===== config.mk =====
export PLATFORM = ihp-sg13g2
export DESIGN_NAME = calc_unit
export DESIGN_NICKNAME = d
export VERILOG_FILES = /design/src/rtl/calc_pkg.sv /design/src/rtl/calc_term.sv /design/src/rtl/calc_unit.sv
export SDC_FILE = /design/constraint.sdc
export NUM_CORES = 1
export LEC_CHECK = 0
export BUFFER_PORTS_ARGS = -buffer_cell sg13g2_buf_4
export CAP_MARGIN = 20
export CELL_PAD_IN_SITES_DETAIL_PLACEMENT = 1
export CELL_PAD_IN_SITES_GLOBAL_PLACEMENT = 2
export CORE_MARGIN = 18
export CORE_UTILIZATION = 39
export CTS_CLUSTER_DIAMETER = 200
export DETAILED_ROUTE_END_ITERATION = 10
export PLACE_DENSITY_LB_ADDON = 0.1
export SYNTH_ARGS = -nofsm -noshare
export SYNTH_HDL_FRONTEND = slang
export SYNTH_SLANG_ARGS = --single-unit

===== constraint.sdc =====
create_clock -name clk_i -period 3.15 [get_ports clk_i]
set_input_delay 0.315 -clock clk_i [delete_from_list [all_inputs] [get_ports clk_i]]
set_output_delay 0.315 -clock clk_i [all_outputs]
set_load 0.03 [all_outputs]

===== src/rtl/calc_pkg.sv =====
// Shared constants for the calc datapath.
// Pure parameter package, no logic.
// No flow control involved.
package calc_pkg;
  localparam int DATA_W  = 32;
  localparam int EXT_W   = 34;
  localparam int SHIFT_W = 2;
  // The adder is one bit wider than a term. Four terms of +2^31 add up to
  // +2^33, which a 34-bit signed value cannot hold. With FUNC=3 that one
  // case would otherwise come out with the wrong sign after the shift.
  localparam int SUM_W   = EXT_W + 1;
endpackage


===== src/rtl/calc_term.sv =====
// Conditional negate of one operand after sign extension to EXT_W bits.
// Latency: combinational, 0 cycles.
// Backpressure: none, pure function of its inputs.
module calc_term
  import calc_pkg::*;
(
  input  logic [DATA_W-1:0] i_dat,
  input  logic              i_neg,
  output logic [EXT_W-1:0]  o_term
);

  logic [EXT_W-1:0] w_ext;

  // Extend before negating, so that -(-2^31) = +2^31 is representable.
  assign w_ext  = {{(EXT_W-DATA_W){i_dat[DATA_W-1]}}, i_dat};
  assign o_term = i_neg ? (~w_ext + {{(EXT_W-1){1'b0}}, 1'b1}) : w_ext;

endmodule


===== src/rtl/calc_unit.sv =====
// Signed sum of four +/- operands, arithmetic right shift, 32-bit wrap.
// Latency: 2 register stages (terms+FUNC, then sum/shift into out_o).
// Backpressure: none, a new operand set is accepted every cycle.
module calc_unit
  import calc_pkg::*;
(
  input  logic               clk_i,
  input  logic               reset_n_i,
  input  logic [DATA_W-1:0]  inpa_i,
  input  logic [DATA_W-1:0]  inpb_i,
  input  logic [DATA_W-1:0]  inpc_i,
  input  logic [DATA_W-1:0]  inpd_i,
  input  logic               A,
  input  logic               B,
  input  logic               C,
  input  logic               D,
  input  logic [SHIFT_W-1:0] FUNC,
  output logic [DATA_W-1:0]  out_o
);

  logic [DATA_W-1:0]        w_inp  [4];
  logic                     w_neg  [4];
  logic [EXT_W-1:0]         w_term [4];
  logic [EXT_W-1:0]         r_term [4];
  logic [SHIFT_W-1:0]       r_func;
  logic signed [SUM_W-1:0]  w_sum;
  logic signed [SUM_W-1:0]  w_shift;
  logic [DATA_W-1:0]        r_out;

  assign w_inp[0] = inpa_i;
  assign w_inp[1] = inpb_i;
  assign w_inp[2] = inpc_i;
  assign w_inp[3] = inpd_i;
  assign w_neg[0] = A;
  assign w_neg[1] = B;
  assign w_neg[2] = C;
  assign w_neg[3] = D;

  for (genvar g = 0; g < 4; g++) begin : g_term
    calc_term u_term (
      .i_dat  (w_inp[g]),
      .i_neg  (w_neg[g]),
      .o_term (w_term[g])
    );
  end

  // Stage 1: capture the signed terms together with their FUNC.
  always_ff @(posedge clk_i) begin
    if (!reset_n_i) begin
      for (int i = 0; i < 4; i++) r_term[i] <= '0;
      r_func <= '0;
    end else begin
      for (int i = 0; i < 4; i++) r_term[i] <= w_term[i];
      r_func <= FUNC;
    end
  end

  // Exact sum of the stage-1 terms, then a floor (sign-preserving) shift.
  always_comb begin
    w_sum = '0;
    for (int i = 0; i < 4; i++) begin
      w_sum = w_sum + signed'({r_term[i][EXT_W-1], r_term[i]});
    end
    w_shift = w_sum >>> r_func;
  end

  // Stage 2: keep the low word of the shifted sum. Wrap, no saturation.
  always_ff @(posedge clk_i) begin
    if (!reset_n_i) r_out <= '0;
    else            r_out <= w_shift[DATA_W-1:0];
  end

  assign out_o = r_out;

endmodule


# Word-level counts from Yosys, hierarchy flattened
# Memories as Yosys holds them, arrays and structs flattened.
# Cells that the tools add are included.
[op_classes]
add_sub_neg = 7
shifts = 1
muxes = 10
n_bitwise = 8
[ops]
columns = ["operator", "n"]
rows = [
  ["34-bit two-way mux", 8],
  ["34-bit by 1-bit adder with 34-bit output (second input constant)", 4],
  ["34-bit inverter", 4],
  ["35-bit by 34-bit adder with 35-bit output", 2],
  ["34-bit by 34-bit adder with 35-bit output", 1],
  ["35-bit by 2-bit >>> shifter with 32-bit output", 1],
  ["1-bit OR", 4],
  ["1-bit two-way mux", 2],
]
[word_totals]
ff_bits = 34
ram_bits = 136
in_bits = 136
out_inout_bits = 32
word_cells = 29
n_memories = 1
[memory_table]
columns = ["memory", "depth", "word_bits", "read_ports", "rd_clocked_by_memory_dff", "write_ports", "line", "source"]
rows = [
  ["r_term", 4, 34, 4, 0, 4, "calc_unit.sv:24", "logic [EXT_W-1:0] r_term [4];"],
]

# Longest topological paths before layout
# Gate-level depths: netlist of run 1.
[logic_depth]
ltp_word = 4
mapped_depth = 21
depth_no_buf = 14

# Hierarchy
# A second synthesis of run 1 with hierarchy kept.
[unflattened]
hier_cells = 1744
area_unflattened_um2 = 24508.3
[by_module_without_submodules]
columns = ["mod", "instances", "cells_per_inst", "area_each_um2", "seq_area_each_um2"]
rows = [
  ["calc_unit", 1, 1328, 19986.8, 8328.1],
  ["calc_term", 4, 104, 1130.4, 0.0],
]

# Worst setup path before layout of run 1
# OpenSTA, ideal clock, no wires.
[synth_timing]
kind = "flip-flop to flip-flop"
startpoint = "memory r_term[3][1]"
endpoint = "register r_out[17], in the netlist out_o[17]"
arrival_ps = 2340
required_time_ps = 3021
path_slack_ps = 681
path_stages_with_launch = 22
period_less_slack_ps = 2469
cell_sequence = "dfrbpq_1 -> buf_8 -> xnor2_1 -> xnor2_1 -> buf_4 -> mux2_1 -> o21ai_1 -> a21oi_1 -> a221oi_1 -> buf_2 -> o21ai_1 -> buf_2 -> a21oi_1 -> a221oi_1 -> buf_4 -> a21o_2 -> o21ai_1 -> buf_4 -> and2_1 -> buf_2 -> mux2_1 -> o21ai_1"
[synth_lines]
columns = ["element", "line", "source"]
rows = [
  ["from (decl)", "calc_unit.sv:24", ""],
  ["to (signal assigned)", "calc_unit.sv:70", "else r_out <= w_shift[DATA_W-1:0];"],
  ["to (decl)", "calc_unit.sv:28", "logic [DATA_W-1:0] r_out;"],
]

==> impl_metrics.csv, run 1 <==
group,metric,value,unit
timing,maxSlewHeadroom,84.3,%
route,vias_per_cell,5.66,
grt,grt_pass1_wl,84.1,mm
die,core_area,62900,µm²
timing,skew,9.87,ps
clock_network,cts_max_level,5,
synth,syn_area_per_cell,13.9,µm²
timing,hold_viol_final,0,
worst_setup_path,required,3380,ps
final_layout,syn_to_final_growth,17.0,%
grt,grt_overflow,0,
grt,antenna_found_initial,0,
synth,synth_seq_cells,166,
place,place_inst,2034,
status,status,"finished with violations",
power_and_ir_drop,power_leakage,2080,nW
worst_hold_path,min_to,"r_func[1]",
die,io_pins,168,
clock_network,cts_tree,"built",
clock_network,cts_root_buf,"buf_8",
grt,grt_util_metal4,0.0410,%
clock_network,numCtsBuffers,49,
worst_setup_path,start_kind,"register",
timing,fin_crit_sh,90.8,%
die,nWellTaps,0,
die,die_y,289,µm
timing,min_period,2860,ps
die,die_area,83300,µm²
grt,grt.busiest_layer,"Metal2",
synth,synth-main-ff-cell,"dfrbpq_1",
timing,drv_fanout,1,
flow_run,cap_violations,0,
synth,syn_inst,1784,
clock_network,cts.sinks,166,
timing,tightest_slew,392,ps
timing,max_freq,350,MHz
timing,setup_violations,0,
worst_setup_path,end_kind,"register",
route,route.metal3.wl,24.7,mm
final_layout,finalNonFillerCells,2097,
worst_setup_path,critPathLaunch,"r_term[3][13]",
clock_network,clk_pin_slew,30,ps
worst_setup_path,reg2reg_depth,17,
clock_network,clk_path_buf_depth,3,
worst_hold_path,min_from,"FUNC[1]",
route,vias,11859,
synth,syn_area,24900,µm²
final_layout,drive_gt1_share,12.4,%
worst_hold_path,hold_depth,2,
place,gp_congestion,0.510,
clock_network,clock_latency,380,ps
timing,slew_viol_final,0,
worst_setup_path,rr_startpoint,"r_term[3][13]",
route,route.detailed.drc,0,
place,dp.final_hpwl,45.3,mm
grt,grt.metal2_usage,20.0,%
route,totalWireLength,53.7,mm
route,metal4_length,507,µm
worst_hold_path,min_path_type,"input port to register",
place,port_buffers,167,
synth,ys_warn_count,1,
worst_setup_path,path_class,"register to register",
route,wl_metal2,28.5,mm
final_layout,antenna_cells,0,
grt,grt.metal3_usage,14.3,%
grt,globalRouteTotalUtil,8.46,%
die,rows,66,
worst_setup_path,reg2reg_slack,290,ps
power_and_ir_drop,power.density,276,nW/µm²
synth,seq_area_frac_synth,32.7,%
route,first_pass_iters,5,
route,drt-initial-drc-count,449,
route,drt.antenna.violating_nets,0,
worst_setup_path,crit_fanout,6,
worst_setup_path,reg2reg_to,"out_o[21]",
die,fp.dieW,289,µm
synth,yosys.cell_types.count,40,
place,placed_cell_area,27500,µm²
power_and_ir_drop,ir_drop,5280,µV
final_layout,final_nets,2229,
die,initial_utilization,39.6,%
status,violations,"max-fanout violations",
grt,grt_max_degree,17,
grt,grt_pass1_vias,12826,
route,wl_per_cell,25.6,µm
worst_setup_path,critPathArrivalTime,3090,ps
final_layout,final_area,29100,µm²
cells in the final DEF (no fill, tap or decap), types with 3 or more instances in the layout:
| cell type | synthesis | layout |
|---|---|---|
| nand2b_2 | 5 | 5 |
| xnor2_1 | 167 | 167 |
| xor2_1 | 110 | 110 |
| buf_8 | 7 | 33 |
| nor3_2 | 7 | 7 |
| buf_2 | 24 | 6 |
| nor3_1 | 37 | 37 |
| and3_1 | 24 | 24 |
| or4_1 | 17 | 17 |
| a21o_1 | 33 | 33 |
| nor4_1 | 7 | 7 |
| nand2b_1 | 34 | 34 |
| nand2_1 | 154 | 154 |
| buf_4 | 24 | 167 |
| buf_1 | 113 | 90 |
| a22oi_1 | 14 | 14 |
| buf_16 | 2 | 16 |
| mux4_1 | 6 | 6 |
| nor4_2 | 8 | 8 |
| tiehi | 1 | 166 |
| nand3_1 | 41 | 41 |
| a21oi_1 | 99 | 98 |
| and4_1 | 4 | 4 |
| mux2_1 | 25 | 25 |
| nor2b_1 | 33 | 33 |
| nand4_1 | 17 | 17 |
| and2_1 | 67 | 67 |
| a21oi_2 | 9 | 10 |
| nor2_1 | 220 | 220 |
| o21ai_1 | 168 | 168 |
| or3_1 | 16 | 16 |
| or2_1 | 42 | 42 |
| nand3b_1 | 3 | 3 |
| a221oi_1 | 32 | 32 |
| inv_1 | 41 | 47 |
| dfrbpq_1 | 166 | 166 |
synthesized netlist by cell type, types with 3 or more instances:
| library cell | instances | area, µm² |
|---|---|---|
| a21o_1 | 33 | 419 |
| a21oi_1 | 99 | 898 |
| a21oi_2 | 9 | 131 |
| a221oi_1 | 32 | 464 |
| a22oi_1 | 14 | 152 |
| and2_1 | 67 | 608 |
| and3_1 | 24 | 305 |
| and4_1 | 4 | 58.1 |
| buf_1 | 113 | 820 |
| buf_2 | 24 | 218 |
| buf_4 | 24 | 348 |
| buf_8 | 7 | 165 |
| dfrbpq_1 | 166 | 8130 |
| inv_1 | 41 | 223 |
| mux2_1 | 25 | 454 |
| mux4_1 | 6 | 229 |
| nand2_1 | 154 | 1120 |
| nand2b_1 | 34 | 308 |
| nand2b_2 | 5 | 72.6 |
| nand3_1 | 41 | 372 |
| nand3b_1 | 3 | 38.1 |
| nand4_1 | 17 | 185 |
| nor2_1 | 220 | 1600 |
| nor2b_1 | 33 | 299 |
| nor3_1 | 37 | 336 |
| nor3_2 | 7 | 114 |
| nor4_1 | 7 | 76.2 |
| nor4_2 | 8 | 174 |
| o21ai_1 | 168 | 1520 |
| or2_1 | 42 | 381 |
| or3_1 | 16 | 203 |
| or4_1 | 17 | 247 |
| xnor2_1 | 167 | 2420 |
| xor2_1 | 110 | 1600 |
critical path: stages, from the launching register on:
cell,delay (ps)
dfrbpq_1,230
xor2_1,150
xnor2_1,190
buf_1,120
a21oi_2,80
and2_1,160
nor4_1,190
nand4_1,190
or4_1,310
and4_1,130
o21ai_1,100
buf_2,120
nand4_1,120
nand3_1,80
xnor2_1,90
buf_2,120
mux4_1,210
nor2_1,120
registers in the layout, summed over array words and instances, names as in the netlist:
name	cells
r_func	2
r_term	132
out_o	32
where the power goes:
group / switching (W) / internal [W]
registers: 0.000112 / 0.00319
logic: 0.00145 / 0.00106
clock network: 0.000728 / 0.00151
total: 0.00229 / 0.00576
cell families (layout without fill, tap and decap cells):
family	Yosys count	after routing	share of synthesized area [%]
flops	166	166	32.7
compound gates	356	356	14.5
xor+xnor	277	277	16.2
simple gates	742	742	26.4
other cells	1	166	0.0292
buf+inv	211	359	7.50
mux	31	31	2.74
routing by layer:
metal / up-vias / part of all wire (%)
Metal1: 6527 / -
Metal2: 5242 / 53
Metal3: 90 / 46
Metal4: 0 / 0.94
Metal5: - / 0
stage by stage:
step | hold WS, ps | TNS [ps] | setup slack, ps | total power (W) | util, %
2_1_floorplan | 402 | 0 | 681 | 0.00513 | -
4_1_cts | 51.7 | 0 | 151 | 0.00810 | 46.2
3_5_place_dp | 441 | 0 | 182 | 0.00583 | 43.7
6_report | 96.3 | 0 | 291 | 0.00805 | 46.3
5_1_grt | 49.0 | -4.23 | -4.23 | 0.00850 | 46.3
3_3_place_gp | 428 | 0 | 222 | 0.00578 | 43.7
final cells by class:
| class | count | area, µm² |
|---|---|---|
| clock buffer | 49 | 1500 |
| clock inverter | 6 | 32.7 |
| fill | 4496 | 33800 |
| inverter | 41 | 223 |
| multi-input combinational | 1406 | 14900 |
| sequential | 166 | 8130 |
| tie | 166 | 1200 |
| timing repair buffer | 263 | 3130 |
timing repair:
item | CTS | global route
setup buffers | 0 | 8
gates resized for setup | 0 | 1
setup endpoints to repair | 0 | 17
hold endpoints to repair | 0 | 0
hold buffers | 0 | 0
worst max-delay path by stage:
stage                endpoint  slack (ps)  cells past startpoint
detailed placement  out_o[21]         180                     15
CTS                 out_o[21]         150                     15
global placement    out_o[21]         220                     15
global route        out_o[21]          -4                     17
floorplan           out_o[17]         680                     21
finish              out_o[21]         290                     17
No activity file was read; power rests on OpenSTA's default activity.
==> run 2, diff against run 1 <==
ABC_AREA = 1   (was unset)
CORE_UTILIZATION = 37   (was 39)
REMOVE_ABC_BUFFERS = 1   (was unset)
clock period = 2.9 ns   (was 3.15 ns; I/O delays follow)
==> impl_metrics.csv, run 2 <==
group,metric,value,unit
status,status,"finished with violations",
status,violations,"max-fanout violations, negative setup slack",
timing,holdWs,67.8,ps
clock_network,cts_root_buf,"buf_8",
timing,rsz0062_at_grt,"true",
final_layout,final_common_cell,"buf_1",
synth,synth-main-ff-cell,"dfrbpq_1",
timing,setup_violations,45,
worst_setup_path,crit_fanout,2,
worst_setup_path,required,3140,ps
grt,globalRouteTotalUtil,10.9,%
synth,syn_area,20300,µm²
die,fp.dieW,270,µm
die,die_y,270,µm
synth,synth_common_cells,"a21oi_1 (236), nor2_1 (198), nand2_1 (167)",
place,dp.final_hpwl,39.9,mm
synth,yosysTopAreaCellShare,40.1,%
timing,fin_crit_sh,137,%
timing,min_period,3980,ps
final_layout,fill_cells,4011,
timing,drv_fanout,1,
final_layout,final_nets,2635,
route,drt.antenna.violating_nets,0,
final_layout,antenna_cells,0,
power_and_ir_drop,ir_drop,19200,µV
route,vias_per_cell,5.20,
grt,grt_pass1_wl,93.2,mm
clock_network,clk_pin_slew,30,ps
clock_network,cts_max_level,5,
timing,skew,7.84,ps
die,nWellTaps,0,
timing,tns,-24060,ps
route,vias,13019,
synth,yosys.area.top_type,"dfrbpq_1",
place,port_buffers,167,
worst_setup_path,critPathMostFrequentCell,"buf_1",
synth,ys_warn_count,1,
grt,grt_overflow,0,
synth,syn_inst,1514,
worst_setup_path,cpPeakStageDelay,200,ps
clock_network,clk_path_buf_depth,3,
timing,max_freq,251,MHz
clock_network,cts_tree,"built",
worst_setup_path,start_kind,"register",
synth,synth_seq_cells,166,
place,gp_congestion,0.493,
power_and_ir_drop,power.density,282,nW/µm²
worst_setup_path,slowest_stage,"dfrbpq_2",
timing,tightest_slew,383,ps
grt,grt_max_degree,17,
final_layout,drive_gt1_share,19.1,%
timing,slew_viol_final,0,
synth,synth.most_common_cell,"a21oi_1",
synth,synth_area_leaders,"dfrbpq_1 (40%), a21oi_1 (11%), xnor2_1 (8.3%), nor2_1 (7.1%), o21ai_1 (6.2%)",
die,core_area,53900,µm²
timing,maxSlewHeadroom,84.7,%
route,route.detailed.drc,0,
timing,finalWorstSetupSlack,-1080,ps
die,rows,61,
grt,grt_pass1_vias,13527,
die,io_pins,168,
final_layout,layout_common_cells,"buf_1 (604), a21oi_1 (201), buf_4 (166), tiehi (166), dfrbpq_1 (161)",
final_layout,regArea,8140,µm²
power_and_ir_drop,total_power,0.00867,W
route,drt-initial-drc-count,655,
final_layout,regMostFlops,"r_term",
worst_setup_path,path_class,"register to register",
worst_hold_path,min_path_type,"input port to register",
route,totalWireLength,62.3,mm
final_layout,syn_to_final_growth,51.6,%
worst_setup_path,critPathArrivalTime,4230,ps
worst_setup_path,end_kind,"register",
clock_network,cts.sinks,166,
flow_run,cap_violations,0,
synth,seq_area_frac_synth,40.1,%
final_layout,largest_reg_flops,132,
clock_network,clock_latency,380,ps
power_and_ir_drop,power_leakage,1360,nW
clock_network,numCtsBuffers,49,
grt,antenna_found_initial,0,
final_layout,post-route-util,57.0,%
route,wl_per_cell,24.9,µm
synth,yosys.cell_types.count,29,
timing,hold_viol_final,0,
die,initial_utilization,37.6,%
route,first_pass_iters,5,
final_layout,multi_input_area,11500,µm²
synth,syn_area_per_cell,13.4,µm²
die,die_area,72900,µm²
run 2: cell types whose count changed after synthesis, sizes merged, moves of 22 or more:
cell,delta
a221oi,-31
o21ai,-30
and3,-22
or2,-29
xor2,-68
mux2,-24
and2,-62
inv,+111
buf,-124
a21oi,+130
xnor2,-51
nand2,+37
run 2: final cells by class:
cell class	instances	share of cell area (%)
Inverter	152	2.93
Clock inverter	6	0.106
Tie cell	166	3.92
Multi-Input combinational cell	1149	37.4
Sequential cell	166	26.5
Timing Repair Buffer	815	24.2
Clock buffer	49	4.90
run 2: timing repair:
item                                    CTS  global route
resized for setup                        79           145
endpoints found under the setup margin   29            62
setup buffers                           370           169
pin swaps                                33           105
hold buffers                              0             0
run 2: cells by family (layout without fill, tap and decap cells):
kind of cell / after synthesis / in the layout / share of synthesized area, %
compound gates: 404 / 404 / 18.6
xor+xnor: 158 / 158 / 11.3
buf+inv: 198 / 1022 / 5.80
flops: 166 / 166 / 40.1
mux: 1 / 1 / 0.0895
other cells: 1 / 166 / 0.0358
simple gates: 586 / 586 / 24.0
run 2: worst max-delay path: cells and delay by family, from the launching register on:
family,cells,cell delay (ps)
AO/OA/AOI/OAI,4,420
XOR/XNOR,3,500
buffers and inverters,29,2190
flip-flops,1,200
AND/OR/NAND/NOR,6,540
run 2: metrics by stage:
stage | instance area, µm² | setup slack [ps] | cells
floorplan | 21100 | -266 | 1633
global placement | 25600 | -597 | 2077
detailed placement | 25600 | -732 | 2077
CTS | 30100 | -530 | 2497
global route | 30700 | -1320 | 2503
finish | 30700 | -1080 | 2503
run 2: final timing paths:
path	from	endpoint	slack, ps	depth (start not counted)
worst max-delay path	r_term[3][3]	out_o[5]	-1080	42
worst min-delay path	inpb_i[22]	r_term[1][22]	70	2
worst max register to register	r_term[3][3]	out_o[5]	-1080	42
worst min register to register	r_func[1]	out_o[29]	450	3
run 2: per-layer routing:
layer   track usage (%)  wire (µm)
Metal5                0          7
Metal4            0.448       2750
Metal3             15.0      23200
Metal2             29.7      36300
run 2: power breakdown:
part	internal (W)	switching (W)
logic	0.00119	0.00148
registers	0.00341	0.000103
clock network	0.00164	0.000828
total	0.00625	0.00241
